## src/rtl/serdes_frame_aligner.sv

```systemverilog
// Frame-word aligner for ISERDES LVDS ADC capture: slips every channel until the frame word matches.
// Optional SERDES_ALIGN_AUTO_RELOCK_EN: drop lock and realign after MISS_LIMIT consecutive frame misses.
module serdes_frame_aligner #(
    parameter int               NUM_CH        = 4,
    parameter int               WIDTH         = 8,
    parameter logic [WIDTH-1:0] FRAME_PATTERN = 8'hF0,
    parameter int               SETTLE_CYC    = 4,
    parameter int               MATCH_CNT     = 16,
    parameter int               MISS_LIMIT    = 4
) (
    input  logic                      CLKDIV,
    input  logic                      RST,
    input  logic                      ALIGN_START,
    input  logic [WIDTH-1:0]          FRAME_Q,
    input  logic [NUM_CH*WIDTH-1:0]   DATA_Q,
    output logic                      BITSLIP,
    output logic [NUM_CH*WIDTH-1:0]   DATA_OUT,
    output logic                      DATA_VALID,
    output logic                      LOCKED,
    output logic                      ALIGN_ERR,
    output logic [$clog2(WIDTH):0]    SLIP_COUNT
);

    localparam int SCW = $clog2(WIDTH) + 1;
    localparam int MW  = $clog2(MATCH_CNT + 1);
    localparam int STW = $clog2(SETTLE_CYC + 1);

    if (WIDTH < 2 || WIDTH > 14 || SETTLE_CYC < 3 || MATCH_CNT < 1 || MISS_LIMIT < 1) begin : g_bad_param
        $error("serdes_frame_aligner: parameter out of range");
    end

    typedef enum logic [2:0] {
        S_IDLE, S_CHECK, S_SLIP, S_SETTLE, S_VERIFY, S_LOCKED, S_ERROR
    } state_t;

    state_t         state, state_n;
    logic [SCW-1:0] slip_cnt, slip_n;
    logic [MW-1:0]  match_cnt, match_n;
    logic [STW-1:0] settle_cnt, settle_n;
    logic           hit;

`ifdef SERDES_ALIGN_AUTO_RELOCK_EN
    localparam int MSW = $clog2(MISS_LIMIT + 1);
    logic [MSW-1:0] miss_cnt, miss_n;
`endif

    assign hit        = (FRAME_Q == FRAME_PATTERN);
    assign SLIP_COUNT = slip_cnt;

    always_comb begin
        state_n  = state;
        slip_n   = slip_cnt;
        match_n  = match_cnt;
        settle_n = settle_cnt;
`ifdef SERDES_ALIGN_AUTO_RELOCK_EN
        miss_n   = miss_cnt;
`endif
        if (ALIGN_START) begin
            // restart wins over everything, including a slip in flight
            slip_n   = '0;
            match_n  = '0;
            settle_n = STW'(SETTLE_CYC);
            state_n  = S_SETTLE;
`ifdef SERDES_ALIGN_AUTO_RELOCK_EN
            miss_n   = '0;
`endif
        end else begin
            case (state)
                S_IDLE: state_n = S_CHECK;
                S_CHECK: begin
                    if (hit) begin
                        match_n = MW'(1);
                        state_n = (MATCH_CNT == 1) ? S_LOCKED : S_VERIFY;
                    end else if (slip_cnt == SCW'(WIDTH)) begin
                        state_n = S_ERROR;
                    end else begin
                        state_n = S_SLIP;
                    end
                end
                S_SLIP: begin
                    if (slip_cnt != SCW'(WIDTH)) slip_n = slip_cnt + SCW'(1);
                    settle_n = STW'(SETTLE_CYC);
                    state_n  = S_SETTLE;
                end
                S_SETTLE: begin
                    if (settle_cnt == '0) state_n = S_CHECK;
                    else                  settle_n = settle_cnt - STW'(1);
                end
                S_VERIFY: begin
                    if (hit) begin
                        match_n = match_cnt + MW'(1);
                        if (match_n == MW'(MATCH_CNT)) state_n = S_LOCKED;
                    end else begin
                        match_n = '0;
                        state_n = (slip_cnt < SCW'(WIDTH)) ? S_SLIP : S_ERROR;
                    end
                end
                S_LOCKED: begin
`ifdef SERDES_ALIGN_AUTO_RELOCK_EN
                    if (hit) begin
                        miss_n = '0;
                    end else if (miss_cnt + MSW'(1) == MSW'(MISS_LIMIT)) begin
                        miss_n  = '0;
                        slip_n  = '0;
                        match_n = '0;
                        state_n = S_CHECK;
                    end else begin
                        miss_n = miss_cnt + MSW'(1);
                    end
`endif
                end
                S_ERROR: state_n = S_ERROR;
                default: state_n = S_IDLE;
            endcase
        end
    end

    always_ff @(posedge CLKDIV or posedge RST) begin
        if (RST) state <= S_IDLE;
        else     state <= state_n;
    end

    // flags decode the next state so they line up with the FSM state they describe
    always_ff @(posedge CLKDIV or posedge RST) begin
        if (RST) begin
            slip_cnt   <= '0;
            match_cnt  <= '0;
            settle_cnt <= '0;
            BITSLIP    <= 1'b0;
            LOCKED     <= 1'b0;
            DATA_VALID <= 1'b0;
            ALIGN_ERR  <= 1'b0;
            DATA_OUT   <= '0;
        end else begin
            slip_cnt   <= slip_n;
            match_cnt  <= match_n;
            settle_cnt <= settle_n;
            BITSLIP    <= (state_n == S_SLIP);
            LOCKED     <= (state_n == S_LOCKED);
            DATA_VALID <= (state_n == S_LOCKED);
            ALIGN_ERR  <= (state_n == S_ERROR);
            DATA_OUT   <= DATA_Q;
        end
    end

`ifdef SERDES_ALIGN_AUTO_RELOCK_EN
    always_ff @(posedge CLKDIV or posedge RST) begin
        if (RST) miss_cnt <= '0;
        else     miss_cnt <= miss_n;
    end
`endif

endmodule
```

## config.mk

```make
export PLATFORM = asap7
export DESIGN_NAME = serdes_frame_aligner
export DESIGN_NICKNAME = d
export VERILOG_FILES = /design/src/rtl/serdes_frame_aligner.sv
export SDC_FILE = /design/constraint.sdc
export NUM_CORES = 1
export LEC_CHECK = 0
export ABC_CLOCK_PERIOD_IN_PS = 400
export BUFFER_PORTS_ARGS = -buffer_cell BUFx2_ASAP7_75t_R
export CORE_MARGIN = 1.2
export CORE_UTILIZATION = 55
export CORNER = BC
export CTS_CLUSTER_DIAMETER = 5
export DETAILED_ROUTE_END_ITERATION = 12
export PLACE_DENSITY = 0.87
export SLEW_MARGIN = 10
export SYNTH_ARGS = -nofsm -noshare
export SYNTH_HDL_FRONTEND = slang
export SYNTH_SLANG_ARGS = --single-unit
```

## constraint.sdc

```tcl
# times in ps, capacitances in fF
create_clock -name CLKDIV -period 400 [get_ports CLKDIV]
set_clock_uncertainty 15 [all_clocks]
set_input_delay 20 -clock CLKDIV [delete_from_list [all_inputs] [get_ports CLKDIV]]
set_output_delay 20 -clock CLKDIV [all_outputs]
set_load 3 [all_outputs]
```

# Word-level counts from Yosys, hierarchy flattened
# Cells that the tools add are included.
# op_classes
n_reduce_logical	9
n_eq_ne	15
magnitude_cmp	1
muxes	18
n_addsub	3
# ops
op	count
$mux W3	9
$pmux W3 S7	1
$eq A3 B3 Y1 const B	5
$mux W5	3
$mux W4	3
$pmux W5 S2	1
$eq A3 B2 Y1 const B	3
$eq A8 B8 Y1 const B	1
$logic_not A3 Y1	2
$ne A3 B3 Y1 const B	2
$pmux W3 S2	1
$reduce_and A2 Y1	3
$reduce_bool A3 Y1	2
$add A5 B1 Y5 const B	1
$eq A5 B5 Y1 const B	1
$add A4 B1 Y4 const B	1
$eq A4 B4 Y1 const B	1
$lt A4 B4 Y1 const B	1
$ne A4 B4 Y1 const B	1
$reduce_bool A2 Y1	2
$eq A3 B1 Y1 const B	1
$sub A3 B1 Y3 const B	1
# totals
output_inout_bits	40
wordCells	54
reg_bits	50

# Depth between registers and ports, before layout
# Gate-level depths: netlist of the first run.
# logic_depth
depth_word	7
mapped_depth	6

# Worst setup path after synthesis of the first run
# OpenSTA, ideal clock, no wires.
# synth_path
path_kind	flip-flop to flip-flop
from	register state[0]
to	register match_cnt[2]
path_buffers	0
path_stages_with_launch	5
synth_period_minus_slack_ps	170.7
slack_ps	229.3
t_arrival_ps	149.9
cell_sequence	DFFASRHQNx1 > INVx1 > AND3x1 > AOI211x1 > AO32x1
# synth_between
elab_chain_len	3
# synth_rtl
element	line_no	source
start: declaration	36	state_t state, state_n;
start signal: assignment	120	else state <= state_n;
$eq A3 B3 Y1 or $eq A3 B1 Y1 (tied branches)	68	case (state)
$pmux W5 S2, or another cell as far along	68	
$mux W5 or $reduce_and A2 Y1 (tied branches)	-	
end signal: assignment	136	match_cnt <= match_n;
end: declaration	38	logic [MW-1:0] match_cnt, match_n;
# Parallel ways exist; a longest one is shown, timed or not.
# A chain may end at the register's enable or synchronous reset.

# Worst setup path after layout of the first run
# Same ends and word-level chain as after synthesis.

==> summary.txt, run 1 <==
Clock network
  • Num Clock Sinks: 50
  • Root buffer cell: BUFx2
  • Cts hold-fix bufs: 101
  • Setup Buffers After CTS: 0
  • Clock buffer depth: 2
  • # resized after CTS: 0
  • Worst-path clk slew: 42 ps
  • Worst-skew pair later-pin latency: 47 ps
  • Num CTS Buffers: 5
  • H-tree depth: 2
  • CTS tree: built

Route
  • Initial DRC Count: 126
  • Wire length on M4: 262 microns
  • M2 WL: 318 microns
  • Wire per inst: 2.621 microns
  • Routed vias: 3412
  • Residual DRC count: 0
  • Via density: 6.743
  • First-pass DRT Iterations: 4
  • Antenna-violating nets left: 0
  • Post-Route WL: 1326 microns
  • DR WL M3: 656 microns

Die
  • Height of the chip: 9.814 microns
  • CORE AREA: 51.55 sq um
  • DIE AREA: 96.31 sq um
  • Row count: 26
  • Initial Util: 58.65%
  • I/O pin total: 83
  • Die width: 9.814 microns

Global routing
  • Gr ovfl total: 0
  • Vias in the first global route: 2830
  • Pin count of the biggest net entering global routing: 51
  • First-pass GRT wire length: 1614 microns
  • Tot GR Track Use: 13.64%

Setup path
  • WS Path Type: reg2reg
  • Startpoint type of the worst setup path: flop
  • Reg2Reg Setup Slack: 172 ps
  • Worst Path Arrival: 256 ps
  • RR Endpoint: match_cnt[2]
  • Reg2reg start: state[0]
  • Crit Path Max Fanout: 15
  • WP data required: 428 ps
  • Critical path endpoint category: flop
  • R2R cell count: 4

Synth
  • Complex-gate fraction of the synthesized area: 10.90%
  • Adder-Cell Fraction of Synth Area: 0%
  • Async set-or-reset flop fraction in the synthesized netlist: 100.0%
  • Synthesized area per cell: 0.1661 sq um
  • Largest area contributor in the netlist: DFFASRHQNx1
  • Synth top area share: 62.68%
  • XOR/XNOR Fraction of Synth Area: 1.591%
  • Cells taking the most area after synthesis: DFFASRHQNx1 63%, INVx1 7.2%, AND2x2 2.9%, NOR2x1 2.3%, OA211x2 1.9%
  • Mapped cell area: 30.24 sq um
  • Largest family of logic cells by synthesized area: simple AND/OR/NAND/NOR gates
  • Yosys cell types: 35
  • Main synth FF type: DFFASRHQNx1
  • Simple-Gate Fraction of Synth Area: 14.18%
  • Flops & latches, synth: 50
  • Ys Warns: 1
  • Synthesized instance count: 182
  • Seq/Total Area, Yosys: 62.68%

Finish
  • Layout area overhead: 65.67%
  • Non-Filler Instances: 506
  • FILL cells: 76
  • Post-route cell area: 50.10 sq um
  • Commonest non-fill, non-tap cell in the layout: BUFx2
  • Final Util: 97.17%
  • Antenna cells: 0
  • Post-layout net count: 496
  • Most frequent cells in the layout: 224 x BUFx2, 50 x DFFASRHQNx1, 50 x TIEHIx1, 50 x INVx1, 10 x AND2x2
  • Register area: 18.95 sq um
  • Fraction of layout cells with a size suffix above 1: 57.49%
  • Multi-input gate area: 8.063 sq um

STA
  • Setup tns final: 0 ps
  • Worst slew margin relative to its limit: 56.38%
  • Setup Viol. Count Final: 0
  • Worst slew pin tran: 139.6 ps
  • Fin. max-slew vios: 0
  • RSZ-0062 raised after global routing: no
  • Fmax: 4.386 GHz
  • Period Utilization, post-route: 57.00%
  • Final Hold Viols: 0
  • Minimum clock period: 228.0 ps

Pwr
  • Sw Ratio: 38.87%
  • Worst IR Drop VDD: 2201 uV
  • Clk pwr share: 24.1%
  • Overall Power: 401.1 uW
  • Psw: 155.9 uW
  • Leak pwr: 23.16 nW
  • Internal Dissipation: 245.1 uW
  • Flop pwr share: 44.0%
  • Logic pwr share: 31.8%
  • Power Density: 8006 nW/um^2

Placed design
  • Cell count after placement: 361
  • Buffers on Ports: 82
  • Post-DP Area: 39.25 sq um
  • Dpl hpwl: 490.9 microns
  • GPL Wtd Cong: 0.5432

Hold path
  • WHS Endpoint: DATA_OUT[23]
  • Worst Hold Class: in2reg
  • Hold wc startpoint: DATA_Q[23]
  • WHS Path Cells: 5

Run
  • Max-capacitance violation count: 0

Run status
  • Status: finished clean
[layer usage]
layer,vias up,track usage (%),share of wire [%]
M7,-,0,0
M6,0,0,0
M5,2,5.184,6.7
M4,83,3.705,20
M3,609,29.42,49
M2,1654,27.79,24
M1,1064,-,-
[final cells by class]
| type | instances | share of cell area [%] |
|---|---|---|
| clock inverter | 3 | 0.9895 |
| multi-input combinational | 73 | 16.09 |
| tap | 52 | 3.027 |
| sequential | 50 | 37.83 |
| tie | 50 | 4.366 |
| inverter | 53 | 4.919 |
| timing repair buffer | 220 | 32.04 |
| clock buffer | 5 | 0.7276 |
[power by group through the flow]
stage / sequential, mW / clock [mW] / combinational [mW]
2_1_floorplan: 0.173 / 0 / 0.0726
4_1_cts: 0.174 / 0.0897 / 0.109
6_report: 0.177 / 0.0968 / 0.128
3_5_place_dp: 0.178 / 0 / 0.0870
3_3_place_gp: 0.178 / 0 / 0.0858
5_1_grt: 0.177 / 0.0989 / 0.130
[how the worst max path moves through the flow]
stage | from | endpoint | slack, ps | cells past startpoint
global route | state[0] | match_cnt[2] | 170 | 4
floorplan | state[0] | match_cnt[2] | 229 | 4
global placement | state[0] | match_cnt[2] | 197 | 4
detailed placement | state[0] | match_cnt[2] | 196 | 4
CTS | state[0] | match_cnt[2] | 189 | 4
finish | state[0] | match_cnt[2] | 172 | 4
[worst max-delay path, stage by stage (launching register included)]
cell and delay (ps):
DFFASRHQNx1 84, INVx1 38, AND3x1 28, AOI211x1 28
AO32x1 32
[per-stage QoR]
step / hold slack, ps / setup WS (ps)
detailed placement: 6.110 / 195.5
global placement: 6.039 / 197.0
finish: 0.7917 / 172.0
global route: 0.3254 / 170.2
floorplan: -4.972 / 229.3
CTS: -18.97 / 188.5
[state kept, by name (all words and copies together) (netlist names)]
signal	flops
SLIP_COUNT	4
LOCKED	1
match_cnt	5
ALIGN_ERR	1
DATA_OUT	32
state	3
BITSLIP	1
settle_cnt	3
[cells by family (layout without fill, tap and decap cells)]
kind of cell,after synthesis,after routing
buffers and inverters,58,281
DFF,50,50
and+or+nand+nor,43,43
AOI/OAI and AO/OA,27,27
xor gates and xnor gates,3,3
other,1,50
[synthesized netlist by cell type (3+ instances only)]
library cell	number
DFFASRHQNx1	50
AND3x1	5
AND2x2	10
OA211x2	5
INVx1	50
AO21x1	6
AND5x1	3
AND4x1	4
XNOR2x2	3
OR4x1	4
NOR2x1	8
OA21x2	5
(Power assumes the default switching activity.)
==> run 2, diff against run 1 <==
Settings changed: ABC_CLOCK_PERIOD_IN_PS 400 to 200, CORE_UTILIZATION 55 to 46, PLACE_DENSITY 0.87 to 0.78.
Clock period 400 ps to 200 ps, I/O delays scaled along.
==> run 2 against run 1 <==
  * The flow now finishes with violations (negative setup slack)
  * Die area increased by 15%
  * Count of clock-buffer cells in the layout increased by 1
  * First-iteration DRC count decreased by 28%
  * Final area increased by 6.2%
  * Non-clock buffer count increased by 41
  * Clock power increased by 110%
  * Via count decreased by 5.1%
==> summary.txt, run 2 (synthesis results as in run 1) <==
Finish
  • Antenna cells: 0 (unchanged)
  • Layout area overhead: 75.99% (was 65.67%)
  • Register area: 18.95 sq um (unchanged)
  • Multi-input gate area: 8.063 sq um (unchanged)
  • Non-Filler Instances: 553 (was 506)
  • FILL cells: 195 (was 76)
  • Post-layout net count: 537 (was 496)
  • Most flops, register: DATA_OUT (unchanged)
  • Fraction of layout cells with a size suffix above 1: 61.01% (was 57.49%)
  • Largest register FFs: 32 (unchanged)
  • Commonest non-fill, non-tap cell in the layout: BUFx2 (unchanged)
  • Most frequent cells in the layout: 262 x BUFx2, 50 x DFFASRHQNx1, 50 x TIEHIx1, 50 x INVx1, 10 x AND2x2 (was 224 x BUFx2, 50 x DFFASRHQNx1, 50 x TIEHIx1, 50 x INVx1, 10 x AND2x2)
  • Final Util: 84.47% (was 97.17%)

Global routing
  • Gr ovfl total: 0 (unchanged)
  • Pin count of the biggest net entering global routing: 51 (unchanged)
  • Vias in the first global route: 2572 (was 2830)
  • Tot GR Track Use: 8.662% (was 13.64%)
  • First-pass GRT wire length: 1234 microns (was 1614 microns)

Placed design
  • Cell count after placement: 370 (was 361)
  • Buffers on Ports: 82 (unchanged)
  • Dpl hpwl: 463.7 microns (was 490.9 microns)
  • GPL Wtd Cong: 0.5109 (was 0.5432)

Run
  • Max-capacitance violation count: 0 (unchanged)

Die
  • Die width: 10.51 microns (was 9.814 microns)
  • CORE AREA: 63.00 sq um (was 51.55 sq um)
  • DIE AREA: 110.4 sq um (was 96.31 sq um)
  • Height of the chip: 10.51 microns (was 9.814 microns)
  • Initial Util: 48.00% (was 58.65%)
  • Row count: 29 (was 26)
  • I/O pin total: 83 (unchanged)

Pwr
  • Power Density: 15450 nW/um^2 (was 8006 nW/um^2)
  • Worst IR Drop VDD: 5802 uV (was 2201 uV)
  • Leak pwr: 25.35 nW (was 23.16 nW)

Setup path
  • R2R cell count: 6 (was 4)
  • Worst Path Arrival: 218 ps (was 256 ps)
  • Reg2reg start: state[0] (unchanged)
  • Worst path max stage delay: 61 ps (was 84 ps)
  • Crit Path Max Fanout: 6 (was 15)
  • Critical path, cell by cell: INVx1 -> AND4x1 -> AOI22x1 -> BUFx2 -> INVx2 -> AND3x1 (was INVx1 -> AND3x1 -> AOI211x1 -> AO32x1)
  • WP data required: 213 ps (was 428 ps)
  • Startpoint type of the worst setup path: flop (unchanged)
  • Critical path endpoint category: flop (unchanged)
  • Slowest stage cell, crit path: DFFASRHQNx1 (unchanged)
  • RR Endpoint: ALIGN_ERR (was match_cnt[2])
  • Reg2Reg Setup Slack: -5 ps (was 172 ps)
  • WS Path Type: reg2reg (unchanged)

Run status
  • Status: finished with violations (was finished clean)
  • Failing checks: negative setup slack

Route
  • Initial DRC Count: 91 (was 126)
  • Antenna-violating nets left: 0 (unchanged)
  • Post-Route WL: 1065 microns (was 1326 microns)
  • Via density: 5.855 (was 6.743)
  • First-pass DRT Iterations: 4 (unchanged)
  • Wire per inst: 1.926 microns (was 2.621 microns)
  • Routed vias: 3238 (was 3412)
  • Residual DRC count: 0 (unchanged)

STA
  • Fmax: 4.884 GHz (was 4.386 GHz)
  • Worst slew margin relative to its limit: 60.79% (was 56.38%)
  • Worst slew pin tran: 125.5 ps (was 139.6 ps)
  • Setup Viol. Count Final: 1 (was 0)
  • Final WS setup: -4.756 ps (was 172.0 ps)
  • Period Utilization, post-route: 102.4% (was 57.00%)
  • Final Hold Viols: 0 (unchanged)
  • Fin. max-slew vios: 0 (unchanged)
  • Minimum clock period: 204.8 ps (was 228.0 ps)

Clock network
  • CTS tree: built (unchanged)
  • Root buffer cell: BUFx2 (unchanged)
  • Worst-skew pair later-pin latency: 43 ps (was 47 ps)
  • H-tree depth: 2 (unchanged)
  • Num CTS Buffers: 5 (unchanged)
  • Num Clock Sinks: 50 (unchanged)
  • Clock buffer depth: 2 (unchanged)
  • Worst-path clk slew: 37 ps (was 42 ps)

Hold path
  • Worst Hold Class: in2async (was in2reg)
==> run 2: changes by cell type in the layout (fill, tap and decap cells not counted), sizes merged <==
cell / before / now
CKINVDC: 1 / 0
BUF: 225 / 267
==> run 2: power by group <==
group | internal [mW] | leakage (nW) | total (mW) | switching (mW)
clock network | 0.0764 | 0.576 | 0.204 | 0.127
registers | 0.315 | 5.71 | 0.342 | 0.0271
logic | 0.146 | 19.1 | 0.277 | 0.131
total | 0.537 | 25.4 | 0.822 | 0.285
==> run 2: critical path, delay by kind of cell (launching register included) <==
kind / cells / cell delay (ps)
DFF: 1 / 61
AOI/OAI and AO/OA: 1 / 10
buffers and inverters: 3 / 52
and+or+nand+nor: 2 / 50
==> run 2: worst max-delay path by stage <==
stage	from	endpoint	slack (ps)
6_report	state[0]	ALIGN_ERR	-5
5_1_grt	state[2]	ALIGN_ERR	-5
4_1_cts	state[2]	ALIGN_ERR	7
3_5_place_dp	state[2]	match_cnt[2]	25
3_3_place_gp	state[2]	match_cnt[2]	27
2_1_floorplan	state[0]	match_cnt[2]	29
==> run 2: repair_timing <==
action                                 in CTS  in global routing
hold buffers                              103                 72
endpoints found under the hold margin     100                 24
setup buffers                               0                  0
resized for setup                           0                  0
==> run 2: metal layers <==
layer	global-route usage, %	wire, microns	vias up
M7	0	0	-
M6	0	0	0
M5	2.008	30	0
M4	2.265	174	34
M3	17.99	531	376
M2	19.84	328	1682
M1	-	-	1146
==> run 2: per-stage QoR <==
| stage | worst slack, ps | setup TNS [ps] | instance area [sq um] | power (mW) | hold WS, ps |
|---|---|---|---|---|---|
| finish | -4.756 | -4.756 | 53.22 | 0.8222 | 2.755 |
| global route | -5.210 | -5.210 | 53.22 | 0.8418 | 2.320 |
| CTS | 7.278 | 0 | 47.97 | 0.7767 | -28.35 |
| detailed placement | 24.85 | 0 | 39.69 | 0.5347 | -3.877 |
| global placement | 27.09 | 0 | 39.69 | 0.5319 | -3.951 |
| floorplan | 29.33 | 0 | 32.38 | 0.4914 | -14.97 |
==> run 2: area by class of cell <==
class | instances | area share, %
inverter | 53 | 4.630
tie | 50 | 4.110
multi-input combinational | 73 | 15.15
timing repair buffer | 261 | 35.86
tap | 58 | 3.178
clock buffer | 6 | 1.123
clock inverter | 2 | 0.3288
sequential | 50 | 35.62
==> run 3, diff against run 2 <==
Settings changed: CELL_PAD_IN_SITES_DETAIL_PLACEMENT from default to 1, CELL_PAD_IN_SITES_GLOBAL_PLACEMENT from default to 1, CORE_UTILIZATION 46 to 36, PLACE_DENSITY 0.78 to default, PLACE_DENSITY_LB_ADDON from default to 0.1.
==> run 3 against run 2 <==
  * The flow now finishes without violations
  * Hold slack improved by 0.72 ps
  * Setup slack better by 8.1 ps
  * Global-route usage is 0.12 points lower
  * Cell count rose by 2.2%
  * Final area is 1.5% higher
  * Count of clock-buffer cells in the layout decreased by 1
  * Wire length grew 20%
  * Sequential power about the same
  * Largest power group unchanged
  * Highest routed layer unchanged
==> summary.txt, run 3 (synthesis results as in run 1) <==
STA
  • Final WS setup: 3.359 ps (was -4.756 ps)
  • Setup tns final: 0 ps (was -4.756 ps)
  • Worst slew margin relative to its limit: 64.65% (was 60.79%)
  • Fmax: 5.085 GHz (was 4.884 GHz)
  • Worst slew pin tran: 113.1 ps (was 125.5 ps)
  • Setup Viol. Count Final: 0 (was 1)
  • Final Hold Viols: 0 (unchanged)
  • Period Utilization, post-route: 98.32% (was 102.4%)
  • Fin. max-slew vios: 0 (unchanged)
  • Final Hold Slack: 3.470 ps (was 2.755 ps)
  • Minimum clock period: 196.6 ps (was 204.8 ps)

Finish
  • Fraction of layout cells with a size suffix above 1: 61.32% (was 61.01%)
  • Largest register FFs: 32 (unchanged)
  • Commonest non-fill, non-tap cell in the layout: BUFx2 (unchanged)
  • Most flops, register: DATA_OUT (unchanged)
  • Layout area overhead: 78.54% (was 75.99%)
  • Post-layout net count: 541 (was 537)
  • Antenna cells: 0 (unchanged)
  • Most frequent cells in the layout: 263 x BUFx2, 50 x DFFASRHQNx1, 50 x TIEHIx1, 50 x INVx1, 10 x AND2x2 (was 262 x BUFx2, 50 x DFFASRHQNx1, 50 x TIEHIx1, 50 x INVx1, 10 x AND2x2)

Pwr
  • Internal Dissipation: 517.6 uW (was 536.7 uW)
  • Worst IR Drop VDD: 4322 uV (was 5802 uV)
  • Sw Ratio: 37.71% (was 34.72%)
  • Psw: 313.3 uW (was 285.5 uW)
  • Logic pwr share: 34.5% (was 33.6%)
  • Leak pwr: 25.69 nW (was 25.35 nW)
  • Power Density: 15390 nW/um^2 (was 15450 nW/um^2)
  • Clk pwr share: 24.5% (was 24.8%)
  • Flop pwr share: 41.0% (was 41.6%)

Route
  • Antenna-violating nets left: 0 (unchanged)
  • Wire per inst: 2.265 microns (was 1.926 microns)
  • Residual DRC count: 0 (unchanged)
  • Initial DRC Count: 76 (was 91)
  • Post-Route WL: 1280 microns (was 1065 microns)
  • Routed vias: 3277 (was 3238)
  • First-pass DRT Iterations: 4 (unchanged)
  • Via density: 5.800 (was 5.855)

Clock network
  • Root buffer cell: BUFx2 (unchanged)
  • Clock buffer depth: 2 (unchanged)
  • CTS tree: built (unchanged)
  • Num Clock Sinks: 50 (unchanged)
  • Worst-skew pair later-pin latency: 46 ps (was 43 ps)
  • Num CTS Buffers: 5 (unchanged)
  • Worst-path clk slew: 43 ps (was 37 ps)
  • H-tree depth: 2 (unchanged)

Die
  • DIE AREA: 133.7 sq um (was 110.4 sq um)
  • Row count: 33 (was 29)
  • Height of the chip: 11.56 microns (was 10.51 microns)
  • Initial Util: 37.41% (was 48.00%)
  • I/O pin total: 83 (unchanged)
  • Die width: 11.56 microns (was 10.51 microns)
  • CORE AREA: 80.83 sq um (was 63.00 sq um)

Hold path
  • Worst Hold Class: in2reg (was in2async)

Setup path
  • WS Path Type: reg2reg (unchanged)
  • Critical path endpoint category: flop (unchanged)
  • Worst Path Arrival: 214 ps (was 218 ps)
  • Startpoint type of the worst setup path: flop (unchanged)
  • Crit Path Max Fanout: 12 (was 6)
  • WP data required: 217 ps (was 213 ps)

Global routing
  • M3 Track Usage GR: 18.93% (was 17.99%)
  • First-pass GRT wire length: 1445 microns (was 1234 microns)
  • M2 Usage GRT: 17.22% (was 19.84%)
  • Vias in the first global route: 2741 (was 2572)
  • Tot GR Track Use: 8.543% (was 8.662%)
  • Pin count of the biggest net entering global routing: 51 (unchanged)
  • Gr ovfl total: 0 (unchanged)
  • GRT busiest layer: M3 (was M2)
  • GR M4 Demand/Resource: 2.071% (was 2.265%)

Placed design
  • Dpl ws: 22.57 ps (was 24.85 ps)
  • Dpl hpwl: 483.3 microns (was 463.7 microns)
  • GPL Wtd Cong: 0.5200 (was 0.5109)
  • Buffers on Ports: 82 (unchanged)

Run status
  • Status: finished clean (was finished with violations)

Run
  • Max-capacitance violation count: 0 (unchanged)
## run 3: final timing paths
path / cells after the start / slack [ps] / endpoint / from
setup / recovery: 7 / 3 / ALIGN_ERR / state[0]
hold / removal: 6 / 3 / DATA_OUT[30] / DATA_Q[30]
setup reg to reg: 7 / 3 / ALIGN_ERR / state[0]
hold reg to reg: 2 / 42 / settle_cnt[1] / settle_cnt[1]
max in group asynchronous: 5 / 136 / state[2] / RST
min in group asynchronous: 5 / 4 / DATA_OUT[11] / RST
## run 3: worst max-delay path, cell delays in order (launching register included)
cell and delay (ps):
DFFASRHQNx1 54, BUFx6f 20, NAND3x1 13, AO31x2 22, BUFx2 14, AOI22x1 12, INVx2 10, AND3x1 20
## run 3: power groups by stage
stage               Combinational, mW  Clock, mW  Sequential, mW
global placement                0.189          0           0.346
floorplan                       0.145          0           0.346
finish                          0.287      0.203           0.341
CTS                             0.235      0.198           0.338
detailed placement              0.190          0           0.346
global route                    0.297      0.215           0.343
## run 3: final cells by class
class	count	area (sq um)
multi-input cells	73	8.063
flip-flops and latches	50	18.95
fillers	691	26.84
inverters	53	2.464
clock inverters	3	0.5540
well taps	66	1.925
clock buffers	5	0.3645
repair buffers	265	19.48
tie cells	50	2.187
## run 3: per-stage QoR
stage | instances | utilization (%) | cell area, sq um | total power [mW]
floorplan | 231 | - | 32.38 | 0.4914
global placement | 378 | 49.39 | 39.92 | 0.5353
detailed placement | 378 | 49.39 | 39.92 | 0.5362
CTS | 487 | 59.63 | 48.20 | 0.7715
global route | 565 | 66.79 | 53.99 | 0.8550
finish | 565 | 66.79 | 53.99 | 0.8309
## run 3: what timing repair did
action	CTS	global route
endpoints found under the setup margin	0	1
hold buffers	101	75
setup buffers	0	3
gates resized for setup	0	2
hold endpoints to repair	100	25
## run 3: metal layers
layer  part of all wire, %  wire (microns)
M7                       0               0
M6                       0               0
M5                     4.3              55
M4                     8.9             114
M3                      56             720
M2                      31             391
